<file path="src/rtl/c_result_writer.sv">
// c_result_writer: drains signed accumulator rows from the systolic array's
// output edge, scales/saturates each element to DATA_W bits and writes the
// row as N consecutive words into the output-matrix SRAM (sramC).
//
// Ports:
//   clk, rst_n           clock, async active-low reset
//   start                one-cycle pulse, begins a job when idle
//   base_addr, num_rows  job geometry, latched on start
//   psum_valid/ready     row handshake from the array (psum_data = N elements)
//   sram_en/wen/addr/d   sramC write port (wen=0 is write, never reads)
//   busy                 job in progress
//   done                 one-cycle pulse at job end

// Per-element scale: arithmetic shift, then clamp to the signed DATA_W range.
module c_result_writer_lane #(
  parameter int ACC_W  = 20,
  parameter int DATA_W = 8,
  parameter int SHIFT  = 0
) (
  input  logic [ACC_W-1:0]  acc,
  output logic [DATA_W-1:0] q
);
  localparam logic signed [ACC_W-1:0] MAXV = ACC_W'((1 << (DATA_W-1)) - 1);
  localparam logic signed [ACC_W-1:0] MINV = ACC_W'(-(1 << (DATA_W-1)));

  logic signed [ACC_W-1:0] sh;
  assign sh = $signed(acc) >>> SHIFT;

  always_comb begin
    q = sh[DATA_W-1:0];
    if (sh > MAXV)      q = {1'b0, {(DATA_W-1){1'b1}}};
    else if (sh < MINV) q = {1'b1, {(DATA_W-1){1'b0}}};
  end
endmodule

module c_result_writer #(
  parameter int N          = 4,
  parameter int ACC_W      = 20,
  parameter int SHIFT      = 0,
  parameter int ROW_STRIDE = 4,
  parameter int ADDR_W     = 11,
  parameter int DATA_W     = 8
) (
  input  logic                clk,
  input  logic                rst_n,
  input  logic                start,
  input  logic [ADDR_W-1:0]   base_addr,
  input  logic [7:0]          num_rows,
  input  logic                psum_valid,
  input  logic [N*ACC_W-1:0]  psum_data,
  output logic                psum_ready,
  output logic                sram_en,
  output logic                sram_wen,
  output logic [ADDR_W-1:0]   sram_addr,
  output logic [DATA_W-1:0]   sram_d,
  output logic                busy,
  output logic                done
);
  localparam int CW = (N > 1) ? $clog2(N) : 1;

  localparam logic [1:0] IDLE     = 2'd0;
  localparam logic [1:0] WAIT_ROW = 2'd1;
  localparam logic [1:0] WRITE    = 2'd2;
  localparam logic [1:0] DONE     = 2'd3;

  logic [1:0]                   state;
  logic [7:0]                   rows_q;
  logic [7:0]                   row_cnt;
  logic [ADDR_W-1:0]            row_base;  // base_addr + row_cnt*ROW_STRIDE, wraps silently
  logic [CW-1:0]                col;       // element currently on the SRAM port
  logic [N-1:0][DATA_W-1:0]     sat_row;
  logic [N-1:0][DATA_W-1:0]     row_buf;

  // Saturation happens on the incoming row, so the buffer only holds bytes.
  for (genvar g = 0; g < N; g++) begin : g_lane
    c_result_writer_lane #(.ACC_W(ACC_W), .DATA_W(DATA_W), .SHIFT(SHIFT)) u_lane (
      .acc (psum_data[g*ACC_W +: ACC_W]),
      .q   (sat_row[g])
    );
  end

  always_ff @(posedge clk or negedge rst_n) begin
    if (!rst_n) begin
      state      <= IDLE;
      rows_q     <= '0;
      row_cnt    <= '0;
      row_base   <= '0;
      col        <= '0;
      row_buf    <= '0;
      psum_ready <= 1'b0;
      sram_en    <= 1'b0;
      sram_wen   <= 1'b1;
      sram_addr  <= '0;
      sram_d     <= '0;
      busy       <= 1'b0;
      done       <= 1'b0;
    end else begin
      case (state)
        IDLE: if (start) begin
          row_base <= base_addr;
          rows_q   <= num_rows;
          row_cnt  <= '0;
          col      <= '0;
          busy     <= 1'b1;
          if (num_rows == 8'd0) begin
            state <= DONE;
            done  <= 1'b1;
          end else begin
            state      <= WAIT_ROW;
            psum_ready <= 1'b1;
          end
        end
        WAIT_ROW: if (psum_valid && psum_ready) begin
          // Element 0 goes straight out on the handshake edge.
          row_buf    <= sat_row;
          psum_ready <= 1'b0;
          sram_en    <= 1'b1;
          sram_wen   <= 1'b0;
          sram_addr  <= row_base;
          sram_d     <= sat_row[0];
          col        <= '0;
          state      <= WRITE;
        end
        WRITE: begin
          if (col == CW'(N-1)) begin
            sram_en  <= 1'b0;
            sram_wen <= 1'b1;
            row_cnt  <= row_cnt + 8'd1;
            row_base <= row_base + ADDR_W'(ROW_STRIDE);
            if (row_cnt + 8'd1 == rows_q) begin
              state <= DONE;
              done  <= 1'b1;
            end else begin
              state      <= WAIT_ROW;
              psum_ready <= 1'b1;
            end
          end else begin
            col       <= col + CW'(1);
            sram_addr <= row_base + ADDR_W'(col) + ADDR_W'(1);
            sram_d    <= row_buf[col + CW'(1)];
          end
        end
        default: begin  // DONE
          done  <= 1'b0;
          busy  <= 1'b0;
          state <= IDLE;
        end
      endcase
    end
  end
endmodule

</file>
<file path="config.mk">
export PLATFORM = asap7
export DESIGN_NAME = c_result_writer
export DESIGN_NICKNAME = d
export VERILOG_FILES = /design/src/rtl/c_result_writer.sv
export SDC_FILE = /design/constraint.sdc
export NUM_CORES = 1
export LEC_CHECK = 0
export ABC_AREA = 1
export BUFFER_PORTS_ARGS = -buffer_cell BUFx4_ASAP7_75t_R
export CAP_MARGIN = 20
export CORE_MARGIN = 3
export CORE_UTILIZATION = 51
export CORNER = WC
export DETAILED_ROUTE_END_ITERATION = 6
export GPL_TIMING_DRIVEN = 0
export PLACE_DENSITY = 0.78
export SYNTH_ARGS = -nofsm -noshare
export SYNTH_HDL_FRONTEND = slang
export SYNTH_SLANG_ARGS = --single-unit
</file>
<file path="constraint.sdc">
# times in ps, capacitances in fF
create_clock -name clk -period 460 [get_ports clk]
set_input_delay 46 -clock clk [delete_from_list [all_inputs] [get_ports clk]]
set_output_delay 46 -clock clk [all_outputs]
set_load 1 [all_outputs]
</file>
**After elaboration in Yosys (flattened, before gate mapping)**

Index checks and enable logic that the tools add are counted.
Widths: inputs -> output; s select.

- Logic and storage cells: 111
- Output and inout port bits: 24
- Bits of input ports: 103
- Bits in registers: 87

- Magnitude comparators: 9
- Muxes and demuxes: 50
- Equality and inequality tests: 12
- Reduce and logical (&&, ||, !) cells: 17
- Bitwise gates (word level): 2
- Add/subtract/negate cells: 5

Operator list:

| cell | number |
|---|---|
| $mux 8 | 13 |
| $gt 20x8->1 const B | 4 |
| $lt 20x8->1 const B | 4 |
| $mux 11 | 4 |
| $pmux 11 s2 | 2 |
| $pmux 8 s2 | 2 |
| $bmux 8 s2 | 1 |
| $mux 2 | 8 |
| $ne 2x2->1 const B | 8 |
| $mux 1 | 13 |
| $pmux 2 s3 | 2 |
| $reduce_and 3->1 | 4 |
| $add 11x1->11 const B | 1 |
| $add 11x2->11 | 1 |
| $add 11x3->11 const B | 1 |
| $add 8x1->8 const B | 1 |
| $eq 8x8->1 | 1 |
| $logic_not 8->1 | 1 |
| $pmux 1 s2 | 3 |
| $pmux 1 s3 | 2 |
| $reduce_and 2->1 | 3 |
| $reduce_and 6->1 | 1 |
| $reduce_and 5->1 | 1 |
| $eq 2x2->1 const B | 2 |
| 10 further kinds | 12 |

**Longest topological paths before layout**

Gate-level depths: netlist (run 1).

- Depth in word-level cells: 5
- Depth in mapped cells: 11
- Gate-level depth less buffers: 10

**Hierarchy**

From an unflattened synthesis (run 1), not the netlist that was laid out.

- Cells, all modules: 641
- Area, all modules: 83.121 µm²

By module, submodules not included:

| module | area each (µm²) | sequential area each (µm²) | cells each | instances |
|---|---|---|---|---|
| c_result_writer | 70.640 | 31.464 | 497 | 1 |
| c_result_writer_lane | 3.120 | 0.000 | 36 | 4 |

**Least setup slack after synthesis (run 1)**

Ideal clock, no wire load.

- Path kind: register -> register
- Start: register state[1]
- End: register row_base[10]
- Arrival time: 415.8 ps
- Clock period less this slack: 454.5 ps
- Library setup time: 38.7 ps
- Stages on the path, launching flop included: 9
- Path buffers: 0
- Data required time: 421.3 ps
- Setup slack: 5.5 ps
- Cell sequence: DFFASRHQNx1 > INVx2 > NAND2x2 > INVx3 > AND2x4 > NOR2x2 > INVx2 > OA211x2 > AOI22x1

- Longest elaborated chain between the ends: 3
- Elaborated cells between the ends (all ways): 7
- Classes of those cells: eq/ne: 3; mux: 1; reduce/logical: 3

Ends and longest elaborated chain:

| what | line | text |
|---|---|---|
| start, declared | 66 | `logic [1:0] state;` |
| start signal, assigned | 84 | `state <= IDLE;` |
| start signal, assigned | 106 | `state <= DONE;` |
| start signal, assigned | 109 | `state <= WAIT_ROW;` |
| $eq 2x2->1 / $logic_not 2->1 (equally long branches) | 98 | `case (state)` |
| $ne 2x2->1 (no source line) / $reduce_bool 2->1 (equally long branches) | - |  |
| $reduce_and 3->1 (no source line) | - |  |
| end signal, assigned | 100 | `row_base <= base_addr;` |
| end signal, assigned | 129 | `row_base <= row_base + ADDR_W'(ROW_STRIDE);` |
| end, declared | 69 | `logic [ADDR_W-1:0] row_base;` |

Several ways; a longest one is shown, not always the timed one.
A chain may end at the register's enable or synchronous reset.

**Final worst setup path (run 1)**

- Start: register col[1]
- End: register sram_addr[8]

- Longest elaborated chain between the ends: 4
- Elaborated cells between the ends (all ways): 7
- Classes of those cells: add/sub: 2; eq/ne: 2; mux: 2; reduce/logical: 1

Ends and longest elaborated chain:

| what | line | text |
|---|---|---|
| start, declared | 70 | `logic [CW-1:0] col;` |
| start signal, assigned | 138 | `col <= col + CW'(1);` |
| $add 11x2->11 | 139 | `sram_addr <= row_base + ADDR_W'(col) + ADDR_W'(1);` |
| $add 11x1->11 | 139 |  |
| $mux 11 | 125 | `if (col == CW'(N-1)) begin` |
| $pmux 11 s2 | 98 |  |
| end signal, assigned | 119 | `sram_addr <= row_base;` |
| end signal, assigned | 139 |  |
| end, declared | 54 | `output logic [ADDR_W-1:0] sram_addr,` |

Several ways; a longest one is shown, not always the timed one. The select of a mux whose other input is x is not followed.

==> results of run 1 <==
-- sequential cells by signal, indices dropped and copies added (netlist names) --
signal      count
row_cnt         8
state           2
busy            1
row_base       11
sram_addr      11
sram_en         1
row_buf        29
rows_q          8
col             2
sram_d          8
done            1
psum_ready      1
sram_wen        1
-- per-stage QoR --
stage               setup slack, ps  power, uW  hold WS (ps)  setup TNS, ps  utilization, %
floorplan                      5.52        723          3.16              0               -
global placement              -48.1        833          82.3           -813            66.1
detailed placement            -53.2        842          83.3          -1028            66.1
CTS                           0.662        953          5.51              0            69.2
global route                  0.105        997          2.00              0            70.5
finish                         14.3        957          7.51              0            70.5
-- routing by layer --
metal | wire length [um] | up-vias
M1 | - | 2390
M2 | 617 | 3267
M3 | 830 | 405
M4 | 320 | 75
M5 | 137 | 2
M6 | 0 | 0
M7 | 0 | -
-- cell families (layout without fill, tap and decap cells) --
group / after synthesis / after routing
AO/OA/AOI/OAI: 183 / 183
XOR/XNOR: 12 / 12
adder cells (fa/ha/maj): 1 / 1
buffers and inverters: 117 / 315
flip-flops: 84 / 84
other: 1 / 84
AND/OR/NAND/NOR: 174 / 174
-- worst max path at each step --
stage | from | cells past startpoint | to
after CTS | col[1] | 7 | sram_addr[8]
after detailed placement | state[1] | 8 | row_base[10]
final | col[1] | 7 | sram_addr[8]
after floorplan | state[1] | 8 | row_base[10]
after global placement | state[1] | 8 | row_base[10]
after global routing | col[0] | 6 | row_base[6]
-- cell type report --
cell class,instances,area share (%)
Buffer,23,1.72
Clock buffer,15,1.51
Clock inverter,1,0.0707
Inverter,94,4.17
Multi-Input combinational cell,370,38.7
Sequential cell,84,30.9
Tap cell,88,2.49
Tie cell,84,3.56
Timing Repair Buffer,182,16.9
-- cells in the mapped netlist (9+ instances only) --
library cell	n
OR3x1	9
AND2x2	9
AND4x1	11
AND3x1	11
AO21x1	54
OR4x1	11
BUFx2	20
NAND2x1	44
OAI22x1	22
INVx1	85
OAI21x1	29
AOI21x1	32
NOR2x1	55
OA21x2	15
DFFASRHQNx1	84
-- repair_timing --
item | in CTS | in global routing
hold buffers | 29 | 3
setup buffers | 10 | 13
endpoints found under the setup margin | 36 | 12
pin swaps | 2 | 4
hold endpoints to repair | 29 | 12
gates cloned | 0 | 0
gates resized for setup | 0 | 3
-- power by group --
group | switching [uW] | total (uW) | internal (uW)
logic | 259 | 524 | 264
registers | 57.1 | 332 | 275
clock network | 54.3 | 101 | 46.2
-- worst max-delay path, cell delays in order, from the launching register on --
cell	delay, ps
DFFASRHQNx1	119
INVx3	49
FAx1	47
NOR2x1	54
INVx2	38
AO21x1	38
OR3x1	51
OAI21x1	14
==> run summary, run 1 <==
DR vias/cell = 6.52
Nets = 952
Final min period = 446 ps
Crit path max fanout = 10
Worst-Margin Slew = 142 ps
# placed instances = 868
IO Count = 127
RR Startpoint = col[1]
Routed Wire Length = 1.91 mm
Prevailing post-synth register cell = DFFASRHQNx1
Final number of setup-violating endpoints = 0
Grt ovf = 0
Max rail drop VDD = 2.86 mV
Fmax = 2.24 GHz
Tcrit/Tclk final = 96.9%
CP Data Required Time = 523 ps
Synth top area share = 41.0%
Hold Path Class = primary input to flip-flop
Syn_area_per_cell = 0.136 um2
DIE AREA = 337 um2
Post-Layout Cell Count = 941
Core Region = 146 um2
Area post-placement = 96.7 um2
Hold Vio Cnt, Final = 0
R2R cell count = 7
Post-synthesis simple-gate area fraction = 21.8%
GRT Total Usage = 6.79%
Largest net degree at the start of global routing = 85
Fin area = 103 um2
Fin. max-slew vios = 0
Largest family of logic cells by synthesized area = compound AO/OA/AOI/OAI gates
Post-synthesis cell count = 572
Worst hold path depth = 4
Hold Path End = row_buf[27]
Worst EP arrival = 509 ps
CTS sink cnt = 84
Initial DRC count = 120
XOR/XNOR Fraction of Synth Area = 2.48%
Max-cap viol count = 0
Clock-pin transition on the worst setup and hold timing paths = 37 ps
Critical path class = flip-flop to flip-flop
Synth area leaders = DFFASRHQNx1 41%, NOR2x1 6.2%, AO21x1 6.1%
DRC errors left = 0
Grt M2 use = 13.4%
Seq/Total Area, Yosys = 41.0%
M4 Usage GRT = 4.37%
Skew final = 6.63 ps
PD cells = 9280 mW/mm2
Initial Util = 53.1%
Most frequent cells in the layout = 134 x BUFx4, 85 x INVx1, 84 x DFFASRHQNx1, 84 x TIEHIx1, 76 x BUFx2
Busiest layer in global routing = M2
Reg2Reg Setup Slack = 14 ps
Worst setup EP type = flip-flop
Crit start category = flip-flop
Vias post-DR = 6139
ANT nets after route = 0
Die Ht = 18.3 um
Placer Congestion = 0.533
Worst min-delay path startpoint = psum_data[63]
First-pass DRT Iterations = 4
Die W = 18.3 um
CTS tree = done
P_leak = 1.02 uW
Synthesis-to-layout area growth = 32.7%
RR Endpoint = sram_addr[8]
Share of layout cells above drive strength 1 = 33.9%
Adder-cell share of the synthesized area = 0.263%
Yosys warning count = 1
Mapped cell area = 77.7 um2
Synth cell types = 39
FP Rows = 44
Status = completed
FF+latch count, synth = 84
Detail Placement HPWL = 1.56 mm
Async SR Flop Fraction = 100%
Slew HR = 55.7%
# diodes = 0
First-pass GRT wire length = 2.96 mm
Number of global-route vias before repair = 5908
FF/Latch Area = 31.8 um2
Multi-input gate area = 39.9 um2
Port Buffers = 125
Compound-Gate Fraction of Synth Area = 26.6%
Max Buffers Root-to-Sink = 2
H-tree lvl count = 3
Routed WL per cell = 2.03 um
Most common cell after layout, fill and taps aside = BUFx4
Later-pin clock latency in the skew report = 93 ps
Unrepaired setup endpoints after global routing = false
CTS Buf Count = 9
Largest area contributor in the netlist = DFFASRHQNx1
Root buffer cell = BUFx4
Fill count = 773
GRT M3 Usage = 12.0%
Note: power is estimated with default switching activity, not from simulation.
==> inputs of run 2 (changes only) <==
Settings changed: SYNTH_HIERARCHICAL set to 1, SYNTH_MINIMUM_KEEP_SIZE set to 0.
==> run 2 against run 1 <==
Effect of this change: core utilization decreased by 2.7 points; design area increased by 3.7%; largest cell class unchanged; first-iteration DRC count decreased by 8.3%; global-route usage increased by 0.062 points; largest power group unchanged; clock power about the same; sequential cell count decreased by 1.
==> run summary, run 2 <==
Status = completed
Max rail drop VDD = 2.72 mV
Most common cell in the synthesized netlist = INVx1
Core Util, Final = 67.9%
Synthesis-to-layout area growth = 28.7%
Worst hold path depth = 4
Detail Placement HPWL = 1.65 mm
P_leak = 1.07 uW
First-pass DRT Iterations = 4
WP depth = 11
Fin area = 107 um2
Unrepaired setup endpoints after global routing = false
Most flop-heavy register = row_buf
R2R cell count = 11
CP delay by family, top = simple AND/OR/NAND/NOR gates
Largest stage delay, worst path = 97 ps
PnR worst setup slack = 15.0 ps
Area post-placement = 102 um2
Final min period = 445 ps
Max Buffers Root-to-Sink = 2
Hold Path Class = primary input to flip-flop
Slew HR = 54.6%
Number of global-route vias before repair = 6104
Prevailing post-synth register cell = DFFASRHQNx1
Nets = 995
H-tree lvl count = 3
Seq/Total Area, Yosys = 37.9%
FP Rows = 46
DRC errors left = 0
Final number of setup-violating endpoints = 0
Fin. max-slew vios = 0
Worst-Margin Slew = 145 ps
Syn_area_per_cell = 0.130 um2
Max-cap viol count = 0
CP Data Required Time = 522 ps
Tcrit/Tclk final = 96.7%
Die W = 18.8 um
Yosys warning count = 36
DR vias/cell = 6.39
ANT nets after route = 0
Post-synthesis cell count = 641
Fmax = 2.25 GHz
Initial DRC count = 110
Largest area contributor in the netlist = DFFASRHQNx1
Routed Wire Length = 1.98 mm
Root buffer cell = BUFx4
Grt ovf = 0
Mapped cell area = 83.1 um2
# diodes = 0
Routed WL per cell = 2.00 um
Synth cell count leaders = 92 x INVx1, 87 x NOR2x1, 83 x DFFASRHQNx1
Async SR Flop Fraction = 100%
Clock-pin transition on the worst setup and hold timing paths = 36 ps
Share of layout cells above drive strength 1 = 31.8%
Vias post-DR = 6302
Most frequent cells in the layout = 135 x BUFx4, 90 x INVx1, 87 x NOR2x1, 83 x DFFASRHQNx1, 83 x TIEHIx1
Crit-path slowest cell = DFFASRHQNx1
Crit path max fanout = 5
Dpl ws = -25.2 ps
Synth area leaders = DFFASRHQNx1 38%, NOR2x1 9.2%, AO21x1 8.2%
Later-pin clock latency in the skew report = 93 ps
Skew final = 5.88 ps
CP Cell Sequence = BUFx6f -> NOR2x2 -> NAND2x2 -> NOR2x2 -> NAND2x2 -> INVx2 -> OAI21x1 -> NAND2x1 -> NAND2x1 -> OR3x1 -> AOI21x1
DIE AREA = 352 um2
Worst path bufs/invs = 2
Worst setup EP type = flip-flop
Largest registers = row_buf (28), row_base (11), sram_addr (11)
CTS Buf Count = 9
First-pass GRT wire length = 3.05 mm
Critical path class = flip-flop to flip-flop
Pwr Total = 1020 uW
Synth cell types = 41
CTS sink cnt = 83
IO Count = 127
# placed instances = 941
Core Region = 158 um2
Crit start category = flip-flop
Max reg flops = 28
Hold Vio Cnt, Final = 0
Initial Util = 52.7%
Die Ht = 18.8 um
Largest net degree at the start of global routing = 84
Placer Congestion = 0.587
Post-Layout Cell Count = 987
FF+latch count, synth = 83
GRT Total Usage = 6.85%
Port Buffers = 126
PD cells = 9500 mW/mm2
Worst EP arrival = 507 ps
Most common cell after layout, fill and taps aside = BUFx4
CTS tree = done
Synth top area share = 37.9%
## run 2: worst register-to-register path: stages (launching register included)
cell         delay (ps)
DFFASRHQNx1          97
BUFx6f               35
NOR2x2               29
NAND2x2              26
NOR2x2               35
NAND2x2              30
INVx2                25
OAI21x1              18
NAND2x1              24
NAND2x1              23
OR3x1                51
AOI21x1              21
## run 2: kinds of logic (layout without fill, tap and decap cells)
group | after synthesis | in the layout | share of synthesized area, %
AO/OA/AOI/OAI | 203 | 203 | 26.2
adder cells (fa/ha/maj) | 1 | 1 | 0.246
XOR/XNOR | 17 | 17 | 3.33
AND/OR/NAND/NOR | 200 | 200 | 23.0
flip-flops | 83 | 83 | 37.9
buffers and inverters | 136 | 308 | 9.38
other | 1 | 83 | 0.0526
## run 2: cell type report
class / count / area [um2]
Clock inverter: 1 / 0.0729
Buffer: 36 / 3.40
Multi-Input combinational cell: 421 / 43.8
Sequential cell: 83 / 31.5
Tap cell: 92 / 2.68
Clock buffer: 14 / 1.62
Tie cell: 83 / 3.63
Inverter: 100 / 4.64
Fill cell: 853 / 50.7
Timing Repair Buffer: 157 / 15.6
## run 2: report_power, final
| part | switching (uW) | internal [uW] |
|---|---|---|
| combinational | 275 | 300 |
| sequential | 58.1 | 277 |
| clock | 54.0 | 50.0 |
## run 2: per-layer routing
layer	up-vias	global-route usage, %	routed length (um)
M1	2481	-	-
M2	3375	12.5	594
M3	365	13.3	935
M4	81	3.95	277
M5	0	3.98	168
M6	0	0	0
M7	-	0	0
## run 2: final timing paths
path / end / slack, ps / start
max reg2reg: state[1] / 15 / row_cnt[0]
max: state[1] / 15 / row_cnt[0]
min in group asynchronous: sram_wen / 24 / rst_n
min: row_buf[17] / 15 / psum_data[41]
min reg2reg: sram_addr[8] / 82 / sram_addr[8]
max in group asynchronous: col[0] / 348 / rst_n
## run 2: per-stage QoR
stage | hold WS (ps) | setup TNS [ps]
after global routing | 9.84 | 0
final | 15.1 | 0
after detailed placement | 82.7 | -72.9
after CTS | 10.9 | 0
after global placement | 82.3 | -71.0
after floorplan | 3.16 | 0
## run 2: timing repair
item / 4_1_cts / 5_1_grt
setup buffers: 2 / 12
endpoints found under the hold margin: 12 / 34
hold buffers: 12 / 3
pin swaps: 1 / 4
gates resized for setup: 2 / 2
endpoints found under the setup margin: 9 / 7
